<file path="config.mk">
export PLATFORM = asap7
export DESIGN_NAME = game_move_ctrl_flat
export DESIGN_NICKNAME = d
export VERILOG_FILES = /design/src/rtl/game_move_ctrl_pkg.sv /design/src/rtl/game_move_ctrl_if.sv /design/src/rtl/game_move_ctrl_tile_spawner.sv /design/src/rtl/game_move_ctrl.sv /design/src/flat_wrapper.sv
export SDC_FILE = /design/constraint.sdc
export NUM_CORES = 1
export LEC_CHECK = 0
export ABC_AREA = 1
export BUFFER_PORTS_ARGS = -buffer_cell BUFx2_ASAP7_75t_R
export CORE_UTILIZATION = 30
export CORNER = BC
export DETAILED_ROUTE_END_ITERATION = 12
export HOLD_SLACK_MARGIN = 10.0
export PLACE_DENSITY = 0.53
export SKIP_CTS_REPAIR_TIMING = 1
export SYNTH_ARGS = -nofsm -noshare
export SYNTH_HDL_FRONTEND = slang
export SYNTH_SLANG_ARGS = --single-unit
</file>
<file path="constraint.sdc">
# times in ps, capacitances in fF
create_clock -name clk -period 260 [get_ports clk]
set_clock_uncertainty 15 [all_clocks]
set_input_delay 65 -clock clk [delete_from_list [all_inputs] [get_ports clk]]
set_output_delay 65 -clock clk [all_outputs]
set_load 5 [all_outputs]
</file>
<file path="src/rtl/game_move_ctrl_pkg.sv">
// Shared types and constants for the 2048 move sequencer.
// WIN_HALT_EN adds the terminal WIN state to the controller state set.
package game_pkg;

   typedef logic [15:0][3:0] board_t;

   typedef enum logic [1:0] {
      UP    = 2'd0,
      DOWN  = 2'd1,
      LEFT  = 2'd2,
      RIGHT = 2'd3
   } dir_t;

`ifdef WIN_HALT_EN
   typedef enum logic [2:0] {
      INIT, SPAWN, CHECK, WAIT_IN, SLIDE, COMMIT, OVER, WIN
   } ctrl_state_t;
`else
   typedef enum logic [2:0] {
      INIT, SPAWN, CHECK, WAIT_IN, SLIDE, COMMIT, OVER
   } ctrl_state_t;
`endif

   localparam logic [3:0]  WIN_EXP   = 4'd11;
   // Fibonacci taps 16,14,13,11 mapped onto bits 15,13,12,10
   localparam logic [15:0] LFSR_TAPS = 16'hB400;

   function automatic logic [15:0] lfsr_next(input logic [15:0] s);
      return {s[14:0], ^(s & LFSR_TAPS)};
   endfunction

endpackage

</file>
<file path="src/rtl/game_move_ctrl_if.sv">
// Slide request/acknowledge channel between the move sequencer and the
// external slide datapath.
interface game_move_ctrl_if #(
   parameter int unsigned SCORE_W = 13
);
   import game_pkg::*;

   logic               slide_req;
   logic [1:0]         slide_dir;
   board_t             board_to_slide;
   logic               slide_ack;
   board_t             slide_board;
   logic [SCORE_W-1:0] slide_points;

   modport master (
      output slide_req, slide_dir, board_to_slide,
      input  slide_ack, slide_board, slide_points
   );

   modport slave (
      input  slide_req, slide_dir, board_to_slide,
      output slide_ack, slide_board, slide_points
   );

endinterface

</file>
<file path="src/rtl/game_move_ctrl_tile_spawner.sv">
// Free-running LFSR plus the wrapping empty-cell scan used to drop a new tile.
// start_i marks the first scan cycle; the index is then taken from the LFSR.
module tile_spawner
   import game_pkg::*;
#(
   parameter logic [15:0] LFSR_SEED = 16'hACE1
) (
   input  logic       clk,
   input  logic       rst_n,
   input  logic       start_i,
   input  logic       active_i,
   input  board_t     board_i,
   output logic       done_o,
   output logic       wrote_o,
   output logic [3:0] wr_idx_o,
   output logic [3:0] wr_val_o
);

   logic [15:0] lfsr_q;
   logic [3:0]  idx_q, cnt_q;
   logic [3:0]  idx_cur, cnt_cur;
   logic        empty;

   always_ff @(posedge clk or negedge rst_n) begin
      if (!rst_n) begin
         lfsr_q <= LFSR_SEED;
         idx_q  <= '0;
         cnt_q  <= '0;
      end else begin
         lfsr_q <= lfsr_next(lfsr_q);
         if (active_i) begin
            idx_q <= idx_cur + 4'd1;
            cnt_q <= cnt_cur + 4'd1;
         end
      end
   end

   always_comb begin
      idx_cur  = start_i ? lfsr_q[3:0] : idx_q;
      cnt_cur  = start_i ? '0 : cnt_q;
      empty    = (board_i[idx_cur] == 4'd0);
      wrote_o  = active_i && empty;
      // sixteenth probe ends the spawn even when the board is full
      done_o   = active_i && (empty || (cnt_cur == 4'd15));
      wr_idx_o = idx_cur;
      wr_val_o = (lfsr_q[7:4] == 4'd0) ? 4'd2 : 4'd1;
   end

endmodule

</file>
<file path="src/rtl/game_move_ctrl.sv">
// 2048 move sequencer: owns board and score, issues slide requests, spawns
// tiles and flags win/game-over. Define WIN_HALT_EN to stop play on 2048.
module game_move_ctrl
   import game_pkg::*;
#(
   parameter logic [15:0] LFSR_SEED = 16'hACE1,
   parameter int unsigned SCORE_W   = 13
) (
   input  logic               clk,
   input  logic               rst_n,
   input  logic               btn_up,
   input  logic               btn_down,
   input  logic               btn_left,
   input  logic               btn_right,
   input  logic               new_game,
   game_move_ctrl_if.master   slide_if,
   output board_t             board_out,
   output logic [SCORE_W-1:0] score,
   output logic               ready,
   output logic               game_over,
   output logic               game_won
);

   ctrl_state_t        state_q, state_d;
   board_t             board_q, sb_q;
   logic [SCORE_W-1:0] score_q, pts_q, score_sat;
   logic [SCORE_W:0]   score_sum;
   logic [1:0]         spawn_cnt_q;
   logic               start_q, start_d;
   logic               slide_req_q, slide_req_d;
   logic               ready_q, ready_d;
   logic               over_q, over_d;
   logic               won_q, won_d;
   dir_t               dir_q, dir_d;
   logic [3:0]         btn_q, btn_now, rise;
   logic               press, noop;
   logic               chk_won, chk_over, has_zero, has_pair;
   logic               sp_done, sp_wrote;
   logic [3:0]         sp_idx, sp_val;

   tile_spawner #(.LFSR_SEED(LFSR_SEED)) u_spawner (
      .clk      (clk),
      .rst_n    (rst_n),
      .start_i  (start_q),
      .active_i (state_q == SPAWN),
      .board_i  (board_q),
      .done_o   (sp_done),
      .wrote_o  (sp_wrote),
      .wr_idx_o (sp_idx),
      .wr_val_o (sp_val)
   );

   assign btn_now   = {btn_up, btn_down, btn_left, btn_right};
   assign rise      = btn_now & ~btn_q;
   assign press     = |rise;
   assign noop      = (sb_q == board_q);
   assign score_sum = {1'b0, score_q} + {1'b0, pts_q};
   assign score_sat = score_sum[SCORE_W] ? '1 : score_sum[SCORE_W-1:0];

   always_comb begin
      chk_won  = 1'b0;
      has_zero = 1'b0;
      has_pair = 1'b0;
      for (int unsigned i = 0; i < 16; i++) begin
         if (board_q[i] == WIN_EXP) chk_won = 1'b1;
         if (board_q[i] == 4'd0) has_zero = 1'b1;
         if ((i % 4 != 3) && (board_q[i] == board_q[i+1])) has_pair = 1'b1;
         if ((i < 12) && (board_q[i] == board_q[i+4])) has_pair = 1'b1;
      end
      chk_over = !has_zero && !has_pair;
   end

   always_ff @(posedge clk or negedge rst_n) begin
      if (!rst_n) state_q <= INIT;
      else        state_q <= state_d;
   end

   always_comb begin
      state_d = state_q;
      case (state_q)
         INIT:    state_d = SPAWN;
         SPAWN:   if (sp_done && spawn_cnt_q == 2'd1) state_d = CHECK;
`ifdef WIN_HALT_EN
         CHECK:   state_d = chk_won ? WIN : (chk_over ? OVER : WAIT_IN);
         WIN:     state_d = WIN;
`else
         CHECK:   state_d = chk_over ? OVER : WAIT_IN;
`endif
         WAIT_IN: if (press) state_d = SLIDE;
         SLIDE:   if (slide_if.slide_ack) state_d = COMMIT;
         COMMIT:  state_d = noop ? WAIT_IN : SPAWN;
         OVER:    state_d = OVER;
         default: state_d = INIT;
      endcase
      if (new_game) state_d = INIT;
   end

   always_comb begin
      slide_req_d = (state_d == SLIDE);
      ready_d     = (state_d == WAIT_IN);
      start_d     = (state_d == SPAWN) && ((state_q != SPAWN) || sp_done);
      dir_d       = dir_q;
      if (state_q == WAIT_IN && press) begin
         if      (rise[3]) dir_d = UP;
         else if (rise[2]) dir_d = DOWN;
         else if (rise[1]) dir_d = LEFT;
         else              dir_d = RIGHT;
      end
      won_d  = won_q  || (state_q == CHECK && chk_won);
`ifdef WIN_HALT_EN
      over_d = over_q || (state_q == CHECK && chk_over && !chk_won);
`else
      over_d = over_q || (state_q == CHECK && chk_over);
`endif
      if (state_d == INIT) begin
         won_d  = 1'b0;
         over_d = 1'b0;
      end
   end

   always_ff @(posedge clk or negedge rst_n) begin
      if (!rst_n) begin
         slide_req_q <= 1'b0;
         ready_q     <= 1'b0;
         start_q     <= 1'b0;
         dir_q       <= UP;
         won_q       <= 1'b0;
         over_q      <= 1'b0;
         btn_q       <= '0;
      end else begin
         slide_req_q <= slide_req_d;
         ready_q     <= ready_d;
         start_q     <= start_d;
         dir_q       <= dir_d;
         won_q       <= won_d;
         over_q      <= over_d;
         btn_q       <= btn_now;
      end
   end

   always_ff @(posedge clk or negedge rst_n) begin
      if (!rst_n) begin
         board_q     <= '0;
         score_q     <= '0;
         spawn_cnt_q <= '0;
         sb_q        <= '0;
         pts_q       <= '0;
      end else begin
         case (state_q)
            INIT: begin
               board_q     <= '0;
               score_q     <= '0;
               spawn_cnt_q <= 2'd2;
            end
            SPAWN: begin
               if (sp_wrote) board_q[sp_idx] <= sp_val;
               if (sp_done)  spawn_cnt_q <= spawn_cnt_q - 2'd1;
            end
            SLIDE: begin
               if (slide_if.slide_ack) begin
                  sb_q  <= slide_if.slide_board;
                  pts_q <= slide_if.slide_points;
               end
            end
            COMMIT: begin
               if (!noop) begin
                  board_q     <= sb_q;
                  score_q     <= score_sat;
                  spawn_cnt_q <= 2'd1;
               end
            end
            default: ;
         endcase
      end
   end

   assign slide_if.slide_req      = slide_req_q;
   assign slide_if.slide_dir      = dir_q;
   assign slide_if.board_to_slide = board_q;
   assign board_out               = board_q;
   assign score                   = score_q;
   assign ready                   = ready_q;
   assign game_over               = over_q;
   assign game_won                = won_q;

endmodule

</file>
<file path="src/flat_wrapper.sv">
// flat-port wrapper written by rule: the top's interface ports become plain ports
module game_move_ctrl_flat import game_pkg::*;
#(
   parameter logic [15:0] LFSR_SEED = 16'hACE1,
   parameter int unsigned SCORE_W   = 13
)
  (clk, rst_n, btn_up, btn_down, btn_left, btn_right, new_game, board_out, score, ready, game_over, game_won, slide_if_slide_req, slide_if_slide_dir, slide_if_board_to_slide, slide_if_slide_ack, slide_if_slide_board, slide_if_slide_points);
  game_move_ctrl_if #(.SCORE_W(SCORE_W)) slide_if_i ();
  input  logic clk;
  input  logic rst_n;
  input  logic btn_up;
  input  logic btn_down;
  input  logic btn_left;
  input  logic btn_right;
  input  logic new_game;
  output board_t board_out;
  output logic [SCORE_W-1:0] score;
  output logic ready;
  output logic game_over;
  output logic game_won;
  output wire logic [$bits(slide_if_i.slide_req)-1:0] slide_if_slide_req;
  output wire logic [$bits(slide_if_i.slide_dir)-1:0] slide_if_slide_dir;
  output wire logic [$bits(slide_if_i.board_to_slide)-1:0] slide_if_board_to_slide;
  input wire logic [$bits(slide_if_i.slide_ack)-1:0] slide_if_slide_ack;
  input wire logic [$bits(slide_if_i.slide_board)-1:0] slide_if_slide_board;
  input wire logic [$bits(slide_if_i.slide_points)-1:0] slide_if_slide_points;
  assign slide_if_slide_req = slide_if_i.slide_req;
  assign slide_if_slide_dir = slide_if_i.slide_dir;
  assign slide_if_board_to_slide = slide_if_i.board_to_slide;
  assign slide_if_i.slide_ack = slide_if_slide_ack;
  assign slide_if_i.slide_board = slide_if_slide_board;
  assign slide_if_i.slide_points = slide_if_slide_points;
  game_move_ctrl #(.LFSR_SEED(LFSR_SEED), .SCORE_W(SCORE_W)) u_core (.clk(clk), .rst_n(rst_n), .btn_up(btn_up), .btn_down(btn_down), .btn_left(btn_left), .btn_right(btn_right), .new_game(new_game), .slide_if(slide_if_i), .board_out(board_out), .score(score), .ready(ready), .game_over(game_over), .game_won(game_won));
endmodule
</file>
<file path="asap7_excerpts/config.mk">
# From asap7/config.mk (excerpt)
# A value set with ?= is a default, which the design's own settings replace.
export DONT_USE_CELLS          = *x1p*_ASAP7* *xp*_ASAP7*
export DONT_USE_CELLS          += SDF* ICG*
export IO_PLACER_H             ?= M4
export IO_PLACER_V             ?= M5
export MIN_ROUTING_LAYER       ?= M2
export MIN_CLK_ROUTING_LAYER   ?= M4
export MAX_ROUTING_LAYER       ?= M7
</file>
<file path="asap7_excerpts/tech.lef">
# From asap7/lef/asap7_tech_1x_201209.lef (excerpt)
LAYER M2
  TYPE ROUTING ;
  DIRECTION HORIZONTAL ;
  WIDTH 0.018 ;
  PITCH 0.045 0.036 ;
END M2
LAYER M3
  TYPE ROUTING ;
  DIRECTION VERTICAL ;
  PITCH 0.036 ;
  WIDTH 0.018 ;
END M3
LAYER M4
  TYPE ROUTING ;
  DIRECTION HORIZONTAL ;
  PITCH 0.048 ;
  WIDTH 0.024 ;
END M4
LAYER M5
  TYPE ROUTING ;
  DIRECTION VERTICAL ;
  PITCH 0.048 ;
  WIDTH 0.024 ;
END M5
LAYER M6
  TYPE ROUTING ;
  DIRECTION HORIZONTAL ;
  PITCH 0.064 ;
  WIDTH 0.032 ;
END M6
LAYER M7
  TYPE ROUTING ;
  DIRECTION VERTICAL ;
  PITCH 0.064 ;
  WIDTH 0.032 ;
  TYPE ROUTING ;
  DIRECTION VERTICAL ;
END M7
# From asap7/lef/asap7sc7p5t_28_R_1x_220121a.lef (excerpt)
SITE asap7sc7p5t
  CLASS CORE ;
  SIZE 0.054 BY 0.270 ;
END asap7sc7p5t
</file>
<file path="asap7_excerpts/setRC.tcl">
# From asap7/setRC.tcl (excerpt)
# kohm/um and fF/um, for estimates until the routed wires are extracted.
set_layer_rc -layer M2 -resistance 4.62311E-02 -capacitance 1.84542E-01
set_layer_rc -layer M3 -resistance 3.63251E-02 -capacitance 1.53955E-01
set_layer_rc -layer M4 -resistance 2.03083E-02 -capacitance 1.89434E-01
set_layer_rc -layer M5 -resistance 1.93005E-02 -capacitance 1.71593E-01
set_layer_rc -layer M6 -resistance 1.18619E-02 -capacitance 1.76146E-01
set_layer_rc -layer M7 -resistance 1.25311E-02 -capacitance 1.47030E-01
set_wire_rc -signal -resistance 3.23151E-02 -capacitance 1.73323E-01
set_wire_rc -clock -resistance 5.13971E-02 -capacitance 1.44549E-01
</file>
<file path="asap7_excerpts/cells.lib">
/* Parts of the Liberty data used for synthesis and timing (excerpt, values as in the source).
   Cells: for some kinds of gate, the type with the most instances after synthesis. Some cells of
   the worst setup path after synthesis are included. Some of that path's arcs have their delay
   table, in full. Where several tables fit an arc's edges, the slowest sets its delay; tables that
   set no delay on this path are left out. Further tables are examples, with their first few index
   points only. Units and nominal conditions, the same in each file, are given once. Everything else
   is left out. */
/* asap7/lib/NLDM/asap7sc7p5t_INVBUF_RVT_FF_nldm_220122.lib.gz */
library (asap7sc7p5t_INVBUF_RVT_FF_nldm_211120) {
  delay_model : table_lookup;
  capacitive_load_unit (1,ff);
  leakage_power_unit : "1pW";
  time_unit : "1ps";
  voltage_unit : "1V";
  nom_temperature : 0;
  nom_voltage : 0.77;
  operating_conditions (PVT_0P77V_0C) {
    process : 1;
    temperature : 0;
    voltage : 0.77;
  }
  lu_table_template (delay_template_7x7_x1) {
    variable_1 : input_net_transition;
    variable_2 : total_output_net_capacitance;
  }
  cell (BUFx2_ASAP7_75t_R) {
    area : 0.0729;
    leakage_power () {
      value : 86.9786;
    }
    pin (Y) {
      direction : output;
      function : "A";
    }
    pin (A) {
      direction : input;
      capacitance : 0.577042;
    }
  }
  cell (INVx1_ASAP7_75t_R) {
    area : 0.04374;
    leakage_power () {
      value : 32.6162;
    }
    pin (Y) {
      direction : output;
      function : "!A";
      timing () {
        related_pin : "A";
        timing_sense : negative_unate;
        timing_type : combinational;
        cell_rise (delay_template_7x7_x1) {
          index_1 ("5, 10, 20, 40, 80, 160, 320");
          index_2 ("0.72, 1.44, 2.88, 5.76, 11.52, 23.04, 46.08");
          values ( \
            "5.14806, 7.10554, 10.9386, 18.4988, 33.611, 63.8098, 124.057", \
            "6.61307, 8.77241, 12.5882, 20.1878, 35.2695, 65.3812, 125.717", \
            "8.68634, 11.5546, 16.0743, 23.6779, 38.7117, 68.7532, 129.057", \
            "11.5826, 15.3862, 21.4407, 30.6086, 45.8807, 76.0423, 136.01", \
            "15.5679, 20.7902, 28.861, 41.2033, 59.6935, 89.9615, 149.886", \
            "21.3729, 28.3053, 39.0587, 55.8996, 80.5968, 117.616, 178.899", \
            "30.1036, 39.2435, 53.6985, 75.924, 109.691, 159.007, 233.942" \
          );
        }
      }
    }
    pin (A) {
      direction : input;
      capacitance : 0.683716;
    }
  }
}
/* asap7/lib/NLDM/asap7sc7p5t_OA_RVT_FF_nldm_211120.lib.gz */
library (asap7sc7p5t_OA_RVT_FF_nldm_211120) {
  lu_table_template (delay_template_7x7_x1) {
    variable_1 : input_net_transition;
    variable_2 : total_output_net_capacitance;
  }
  cell (OAI21x1_ASAP7_75t_R) {
    area : 0.11664;
    pin (Y) {
      direction : output;
      function : "(!A1 * !A2) + (!B)";
      timing () {
        related_pin : "B";
        timing_sense : negative_unate;
        timing_type : combinational;
        when : "(!A1 * A2)";
        cell_rise (delay_template_7x7_x1) {
          index_1 ("5, 10, 20, 40, 80, 160, 320");
          index_2 ("0.72, 1.44, 2.88, 5.76, 11.52, 23.04, 46.08");
          values ( \
            "4.5153, 5.54415, 7.57303, 11.4357, 19.1459, 34.3898, 64.7947", \
            "5.77036, 7.0775, 9.24196, 13.1404, 20.8487, 36.113, 66.6582", \
            "7.50921, 9.28714, 12.1151, 16.6274, 24.3531, 39.5391, 69.91", \
            "9.86958, 12.2873, 16.1448, 22.1334, 31.2917, 46.626, 77.0045", \
            "13.2078, 16.3835, 21.5228, 29.6533, 41.9807, 60.5372, 91.1939", \
            "17.9193, 22.0923, 29.0096, 39.9201, 56.6237, 81.5074, 118.539", \
            "24.5461, 30.0234, 39.1347, 53.7712, 76.0547, 110.118, 159.793" \
          );
        }
      }
    }
    pin (A1) {
      direction : input;
      capacitance : 1.23921;
    }
    pin (A2) {
      direction : input;
      capacitance : 1.07892;
    }
    pin (B) {
      direction : input;
      capacitance : 1.37889;
    }
  }
}
/* asap7/lib/NLDM/asap7sc7p5t_SIMPLE_RVT_FF_nldm_211120.lib.gz */
library (asap7sc7p5t_SIMPLE_RVT_FF_nldm_250407) {
  power_lut_template (power_template_7x7) {
    variable_1 : input_transition_time;
    variable_2 : total_output_net_capacitance;
  }
  cell (NAND2x1_ASAP7_75t_R) {
    area : 0.08748;
    cell_leakage_power : 73.0228;
    leakage_power () {
      value : 73.0228;
    }
    pin (Y) {
      direction : output;
      function : "(!A) + (!B)";
      internal_power () {
        related_pin : "B";
        rise_power (power_template_7x7) {
          index_1 ("5, 10");
          index_2 ("0.72, 1.44, 2.88");
          values ( \
            "0.258992, 0.283162, 0.305277", \
            "0.236216, 0.257186, 0.281577" \
          );
        }
      }
    }
    pin (A) {
      direction : input;
      capacitance : 1.07898;
    }
    pin (B) {
      direction : input;
      capacitance : 1.08055;
    }
  }
  cell (NOR2x1_ASAP7_75t_R) {
    area : 0.08748;
    cell_leakage_power : 45.8729;
    leakage_power () {
      value : 45.8729;
    }
    pin (Y) {
      direction : output;
      function : "(!A * !B)";
    }
    pin (A) {
      direction : input;
      capacitance : 1.08944;
    }
    pin (B) {
      direction : input;
      capacitance : 1.10419;
    }
  }
}
/* asap7/lib/NLDM/asap7sc7p5t_SEQ_RVT_FF_nldm_220123.lib */
library (asap7sc7p5t_SEQ_RVT_FF_nldm_220123) {
  lu_table_template (delay_template_7x7) {
    variable_1 : input_net_transition;
    variable_2 : total_output_net_capacitance;
  }
  power_lut_template (passive_power_template_7x1) {
    variable_1 : input_transition_time;
  }
  cell (DFFASRHQNx1_ASAP7_75t_R) {
    area : 0.37908;
    leakage_power () {
      value : 190.671;
    }
    pin (QN) {
      direction : output;
      function : "IQN";
      timing () {
        related_pin : "CLK";
        timing_sense : non_unate;
        timing_type : rising_edge;
        cell_fall (delay_template_7x7) {
          index_1 ("5, 10, 20, 40, 80, 160, 320");
          index_2 ("0.72, 1.44, 2.88, 5.76, 11.52, 23.04, 46.08");
          values ( \
            "36.5224, 40.4407, 46.7566, 56.3899, 71.9257, 99.6584, 153.253", \
            "38.0546, 41.9779, 48.2945, 57.9249, 73.4601, 101.169, 154.744", \
            "40.8568, 44.7739, 51.0991, 60.73, 76.2625, 103.966, 157.508", \
            "45.0069, 48.9207, 55.2367, 64.8754, 80.4174, 108.155, 161.747", \
            "50.5199, 54.4289, 60.7485, 70.3828, 85.9414, 113.695, 167.257", \
            "57.7569, 61.6462, 67.9493, 77.5765, 93.1119, 120.851, 174.49", \
            "66.8251, 70.6945, 76.9778, 86.5942, 102.135, 129.85, 183.41" \
          );
        }
      }
    }
    pin (CLK) {
      direction : input;
      capacitance : 0.503152;
      internal_power () {
        when : "(!D * !RESETN * !SETN * !QN)";
        rise_power (passive_power_template_7x1) {
          index_1 ("5, 10");
          values ( \
            "0.3345, 0.32966" \
          );
        }
      }
    }
    pin (D) {
      direction : input;
      capacitance : 0.623429;
    }
    pin (RESETN) {
      direction : input;
      capacitance : 0.802909;
    }
    pin (SETN) {
      direction : input;
      capacitance : 1.16446;
    }
    ff (IQN,IQNN) {
      clear : "!SETN";
      clocked_on : "CLK";
      next_state : "!D";
      preset : "!RESETN";
    }
  }
}
</file>
======== After elaboration in Yosys (flattened, before gate mapping) ========
Cells that the tools add are included.
cells by class
  magnitude comparators ................... 2
  bitwise logic cells ..................... 2
  reduce and logical (&&, ||, !) cells .... 43
  add/sub/neg operators ................... 4
  equality and inequality tests ........... 56
  mux-type cells .......................... 85
operators by type and width
  kind                                            number
  one-hot mux 64 bit (3 select lines)             1
  two-way mux 64 bit                              2
  == test 4 bit                                   24
  logical NOT 4 bit                               18
  == test 4 bit (second input constant)           17
  bitwise mux 64 bit                              1
  == test 64 bit                                  1
  two-way mux 1 bit                               59
  two-way mux 13 bit                              2
  one-hot mux 13 bit (2 select lines)             1
  one-hot mux 3 bit (7 select lines)              1
  binary-select mux 4 bit (select 4 bit)          1
  demux 4 bit (select 4 bit)                      1
  two-way mux 4 bit                               4
  parity 16 bit                                   1
  two-way mux 3 bit                               5
  adder 13 x 13 -> 14 bit                         1
  == test 3 bit (second input constant)           4
  two-way mux 2 bit                               6
  == test 3 x 2 -> 1 bit (second input constant)  3
  logical AND 1 bit                               9
  adder 4 x 1 -> 4 bit (second input constant)    2
  == test 3 x 1 -> 1 bit (second input constant)  2
  logical NOT 3 bit                               2
  17 further kinds                                24
storage, ports and cells
  bits of input ports ..................... 85
  logic and storage cells ................. 238
  flip-flop bits (word level) ............. 194
  output and inout port bits .............. 147

======== Longest topological paths before layout ========
  depth in word-level cells ............... 32
  gate-level depth with buffers ........... 14
  mapped depth without buffers ............ 14

======== Hierarchy ========
A second synthesis with hierarchy kept.
second synthesis, totals
  cells, all modules ...................... 1872
  area, all modules ....................... 245.731 sq um
by module, submodules not included
  module          cells an instance  times used  area each (sq um)  seq. area each (sq um)
  game_move_ctrl  1690               1           221.616            64.444
  tile_spawner    182                1           24.115             9.098

======== Worst setup path after synthesis ========
No wires, ideal clock.
  path type ............................... flip-flop to flip-flop
  from .................................... reg u_core.start_q
  to ...................................... reg u_core.board_q, in the netlist u_core.board_out[25]
  clock period less this slack ............ 290.4 ps
  cell stages (with the launch flop) ...... 14
  arrival ................................. 260.0 ps
  path buffers ............................ 2
  slack ................................... -30.4 ps
  data required time ...................... 229.7 ps
  library setup time ...................... 15.3 ps
  cell sequence ........................... DFFASRHQNx1 INVx1 NAND2x1 NAND2x2 NOR2x2 NAND2x2 OAI21x1 OAI21x1 NAND2x1 OAI21x1 BUFx6f BUFx4f NAND3x1 OAI21x1
on the way
  word-level cells in the longest chain between the ends .. 8
  elaborated cells between the ends (all ways) .. 15
  those cells by class .................... order compare (2); eq/ne (1); mux (8); reduce/logical (4)
RTL lines
  item                                                                                                              line                               RTL
  start, declared                                                                                                   game_move_ctrl.sv:29               logic start_q, start_d;
  start signal, assigned                                                                                            game_move_ctrl.sv:133              start_q <= start_d;
  two-way mux 4 bit (*)                                                                                             game_move_ctrl_tile_spawner.sv:39  idx_cur = start_i ? lfsr_q[3:0] : idx_q;
  less-than comparator 4 x 5 -> 1 bit (implied by the code) / >= comparator 4 x 1 -> 1 bit (equally long branches)  game_move_ctrl.sv:156              if (sp_wrote) board_q[sp_idx] <= sp_val;
  logical AND 1 bit (implied by the code)                                                                           game_move_ctrl.sv:156
  two-way mux 4 bit (implied by the code)                                                                           game_move_ctrl.sv:156
  demux 4 bit (select 4 bit)                                                                                        game_move_ctrl.sv:156
  bitwise mux 64 bit                                                                                                game_move_ctrl.sv:156
  two-way mux 64 bit                                                                                                game_move_ctrl.sv:156
  one-hot mux 64 bit (3 select lines)                                                                               game_move_ctrl.sv:149              case (state_q)
  end signal, assigned by index                                                                                     game_move_ctrl.sv:156
  end signal, assigned                                                                                              game_move_ctrl.sv:167              board_q <= sb_q;
  end, declared                                                                                                     game_move_ctrl.sv:25               board_t board_q, sb_q;
Every way passes the cells marked *; elsewhere a longest branch is shown, timed or not. The select of a mux whose other input is x is not followed.
A chain may end at the register's enable or synchronous reset.

======== Final worst setup path ========
  from .................................... reg u_core.start_q
  to ...................................... reg u_core.board_q, in the netlist u_core.board_out[13]
The elaborated chain is that of the path after synthesis.

======== Cells and area after synthesis, for the excerpt's cell types ========
cells by type
  library cell                   number  total area (sq um)
  NAND2x1                        243     21.258
  INVx1                          198     8.661
  DFFASRHQNx1                    194     73.542
  BUFx2                          169     12.320
  NOR2x1                         136     11.897
  OAI21x1                        125     14.580
  types not in the excerpt (30)  581     76.720
  all cells                      1646    218.977

======== Cell delays on the worst setup path before layout ========
No wires, ideal clock.
launch
  path type ............................... flip-flop to flip-flop
  clock arrival at the launching flip-flop .. 0.0 ps
arcs
  library cell  timing arc  edge in and out  input transition (ps)  fanout  load capacitance (fF)  arc delay (ps)  arrival at the output (ps)
  DFFASRHQNx1   CLK->QN     rise->fall       0.0                    3       3.09                   45.9            45.9
  INVx1         A->Y        fall->rise       27.9                   4       3.48                   19.9            65.8
  NAND2x1       B->Y        rise->fall       26.5                   1       2.22                   13.0            78.9
  NAND2x2       B->Y        fall->rise       17.2                   10      13.82                  27.3            106.2
  NOR2x2        A->Y        rise->fall       47.0                   10      11.25                  31.2            137.4
  NAND2x2       B->Y        fall->rise       39.4                   1       1.38                   13.2            150.6
  OAI21x1       B->Y        rise->fall       14.5                   1       1.08                   9.5             160.1
  OAI21x1       A2->Y       fall->rise       11.4                   1       1.08                   10.0            170.2
  NAND2x1       B->Y        rise->fall       13.5                   3       3.67                   13.7            183.8
  OAI21x1       A1->Y       fall->rise       20.2                   2       1.91                   15.3            199.2
  BUFx6f        A->Y        rise->rise       19.6                   10      12.60                  20.3            219.5
  BUFx4f        A->Y        rise->rise       16.2                   10      13.82                  23.5            243.0
  NAND3x1       B->Y        rise->fall       23.8                   1       1.38                   10.7            253.6
  OAI21x1       B->Y        fall->rise       14.9                   1       0.62                   6.4             260.0
end of the path
  arrival ................................. 260.0 ps
  data required time ...................... 229.7 ps
  slack ................................... -30.4 ps

==> results.py <==
metrics = {
    "clocking": {
        "htree_levels": 4,
        "cts_made_buffers": 17,
        "clkLatencyLatePin_ps": 65,
        "clock-root-buffer": "BUFx8",
        "cts.path.max_buffers": 2,
        "cts_sinks": 194,
        "clk_pin_slew_ps": 11,
        "cts_tree": "done",
    },
    "critical_path": {
        "cpMaxStageDelayCell": "DFFASRHQNx1",
        "r2r_start": "u_core.start_q",
        "crit_path_cell_trace": "BUFx6f > BUFx6f > NAND2x2 > NAND2x2 > NOR2x2 > NAND2x1 > NAND2x1 > OAI21x1 > NAND2x1 > OAI21x1 > AND2x4 > BUFx12f > OAI21x1",
        "cpPeakStageDelay_ps": 42,
        "reg2reg_depth": 13,
        "critical_path.max_fanout": 22,
        "arrival_ps": 323,
        "cp-startpoint": "u_core.start_q",
        "cp_top_family": "simple AND/OR/NAND/NOR gates",
        "crit_buf_inv": 3,
        "crit_required_ps": 290,
        "endpoint_kind": "flip-flop",
        "criticalPathCategory": "reg2reg",
        "cp-start-kind": "flip-flop",
        "path_depth": 13,
    },
    "hold_path": {
        "hp-class": "in2reg",
        "holdPathStages": 3,
        "min-delay-start": "slide_if_slide_board[59]",
    },
    "layout": {
        "drive_above_1_share": 0.468,
        "fin_nets": 2501,
        "area_delta_synth_final_pct": 35.5,
        "utilization": 0.412,
        "diodes": 0,
    },
    "timing": {
        "setup_violations": 85,
        "finalMaxSlewViolations": 0,
        "slew_headroom": 0.470,
        "finalCriticalPeriod_ps": 293,
        "rsz0062_at_grt": "true",
        "worst_slack_ps": -32.8,
        "min_period_over_period": 1.13,
        "fmax_ghz": 3.42,
        "worstMarginPinSlew_ps": 170,
        "hold_violations": 0,
    },
    "run_status": {
        "status": "finished with violations",
        "violations": "setup timing",
    },
    "drt": {
        "wl_per_cell_um": 2.63,
        "drt_iter0_drc": 274,
        "dr.pass1.iters": 4,
        "remaining_drc_errors": 0,
        "vias": 18100,
        "ant_nets": 0,
        "viasPerCell": 6.75,
        "drt-total-wl_um": 7030,
    },
    "synth": {
        "yosysSeqAreaShare": 0.336,
        "async_reset_ff_frac": 1.00,
        "synth_area_um2": 219,
        "syn_avg_cell_area_um2": 0.133,
        "ys_seq_elements": 194,
        "synthDistinctLibCells": 36,
        "synth_ff_type": "DFFASRHQNx1",
        "synth_warnings": 1,
        "synthCells": 1646,
    },
    "power_and_ir_drop": {
        "powerDensity_nw_per_um2": 18000,
        "power.leakage_nw": 213,
        "peakVddDrop_mv": 6.00,
    },
    "global_routing": {
        "grt-ovfl-total": 0,
        "grt_pass1_wl_um": 9690,
        "grt_max_degree": 66,
        "gr-usage-all-layers": 0.0981,
        "grt_pass1_vias": 15100,
    },
    "floorplan": {
        "start_util": 0.304,
        "coreArea_um2": 720,
        "ioPinCount": 232,
        "die_h_um": 29.0,
        "dieArea_um2": 842,
        "die_x_um": 29.0,
        "row_count": 99,
    },
    "run": {
        "maxCapViolations": 0,
    },
    "placed_design": {
        "place_congestion": 0.644,
        "dpl.hpwl_um": 5680,
        "numPortBuffers": 231,
        "dpl_worst_slack_ps": -19.7,
    },
}
[cell type report]
cell class              count  area (um2)
flip-flops and latches    194        73.5
repair buffers            748        67.0
clock buffers              20        6.01
well taps                 248        7.23
clock inverters            12        2.26
multi-input cells        1055         122
fillers                  3592         423
tie cells                 194        8.49
inverters                 205        10.1
[power by group]
part | switching, W | internal (W)
sequential | 0.000156 | 0.00110
combinational | 0.00149 | 0.00133
clock | 0.000541 | 0.000705
total | 0.00219 | 0.00314
[cells in the mapped netlist, types with 6 or more instances]
cell	count	share of area
AO32x1	34	0.018
DFFASRHQNx1	194	0.34
AOI22x1	20	0.013
BUFx12f	7	0.0084
BUFx4f	7	0.0037
NOR3x1	6	0.0044
INVx1	198	0.040
AOI21x1	15	0.0080
NAND2x1	243	0.097
NOR2x1	136	0.054
AND3x1	15	0.0060
OAI22x1	8	0.0053
AO21x1	37	0.015
INVx2	6	0.0016
AND4x1	14	0.0065
OR2x2	6	0.0024
XOR2x2	83	0.061
XNOR2x2	79	0.058
AND2x2	22	0.0088
BUFx2	169	0.056
OAI21x1	125	0.067
OA21x2	92	0.043
AO22x1	24	0.014
NAND3x1	77	0.056
[state kept, by name, summed over array words and instances (netlist names)]
name and count:
u_core.board_out 64, u_core.btn_q 4, u_core.game_over 1, u_core.game_won 1
u_core.pts_q 13, u_core.ready 1, u_core.sb_q 64, u_core.score 13
u_core.slide_if.slide_dir 2, u_core.slide_if.slide_req 1, u_core.spawn_cnt_q 2, u_core.start_q 1
u_core.state_q 3, u_core.u_spawner.cnt_q 4, u_core.u_spawner.idx_q 4, u_core.u_spawner.lfsr_q 16
[worst register-to-register path: stages (launching register included)]
cell and delay (ps):
DFFASRHQNx1 42, BUFx6f 18, BUFx6f 16, NAND2x2 9
NAND2x2 16, NOR2x2 21, NAND2x1 11, NAND2x1 10
OAI21x1 9, NAND2x1 14, OAI21x1 20, AND2x4 28
BUFx12f 17, OAI21x1 31
[cells in the final DEF (no fill, tap or decap), types with 24 or more instances in the layout]
master / netlist / routed
BUFx6f: 5 / 79
NAND2x1: 243 / 240
AO21x1: 37 / 37
XNOR2x2: 79 / 79
DFFASRHQNx1: 194 / 194
NAND3x1: 77 / 66
XOR2x2: 83 / 83
INVx1: 198 / 154
TIEHIx1: 1 / 194
INVx2: 6 / 37
OAI21x1: 125 / 125
OA21x2: 92 / 92
BUFx2: 169 / 311
AO32x1: 34 / 34
NOR2x1: 136 / 135
AO22x1: 24 / 24
BUFx3: 3 / 338
[worst paths after layout]
check,endpoint,slack (ps)
worst max-delay path,u_core.board_out[13],-33
worst min-delay path,u_core.sb_q[59],12
min in group asynchronous,u_core.sb_q[51],24
max in group asynchronous,u_core.u_spawner.idx_q[1],139
worst max register to register,u_core.board_out[13],-33
worst min register to register,u_core.u_spawner.lfsr_q[15],17
[cells by family (layout without fill, tap and decap cells)]
| logic type | count (synthesis) | in the layout | synth area share |
|---|---|---|---|
| simple gates | 532 | 532 | 0.243 |
| other cells | 1 | 194 | 0.000200 |
| buf+inv | 396 | 985 | 0.114 |
| compound gates | 358 | 358 | 0.186 |
| flops | 194 | 194 | 0.336 |
| fa+ha+maj | 3 | 3 | 0.00213 |
| xor+xnor | 162 | 162 | 0.119 |
[per-layer routing]
| metal | share of wire | vias up | track usage | wire [um] |
|---|---|---|---|---|
| M1 | - | 6513 | - | - |
| M2 | 0.39 | 10100 | 0.235 | 2720 |
| M3 | 0.48 | 1224 | 0.187 | 3350 |
| M4 | 0.11 | 193 | 0.0354 | 760 |
| M5 | 0.028 | 2 | 0.0246 | 200 |
| M6 | 0 | 0 | 0 | 0 |
| M7 | 0 | - | 0 | 0 |
[metrics by stage]
stage	hold WS (ps)	instances	power (W)	area [um2]	TNS [ps]
2_1_floorplan	15.8	1839	0.00318	228	-1483
3_3_place_gp	16.3	2456	0.00388	267	-1224
3_5_place_dp	16.8	2456	0.00389	267	-1186
4_1_cts	-15.6	2488	0.00514	276	-2042
5_1_grt	10.2	2676	0.00548	297	-2311
6_report	12.1	2676	0.00533	297	-1791
Power figures use the tool's default switching activity.
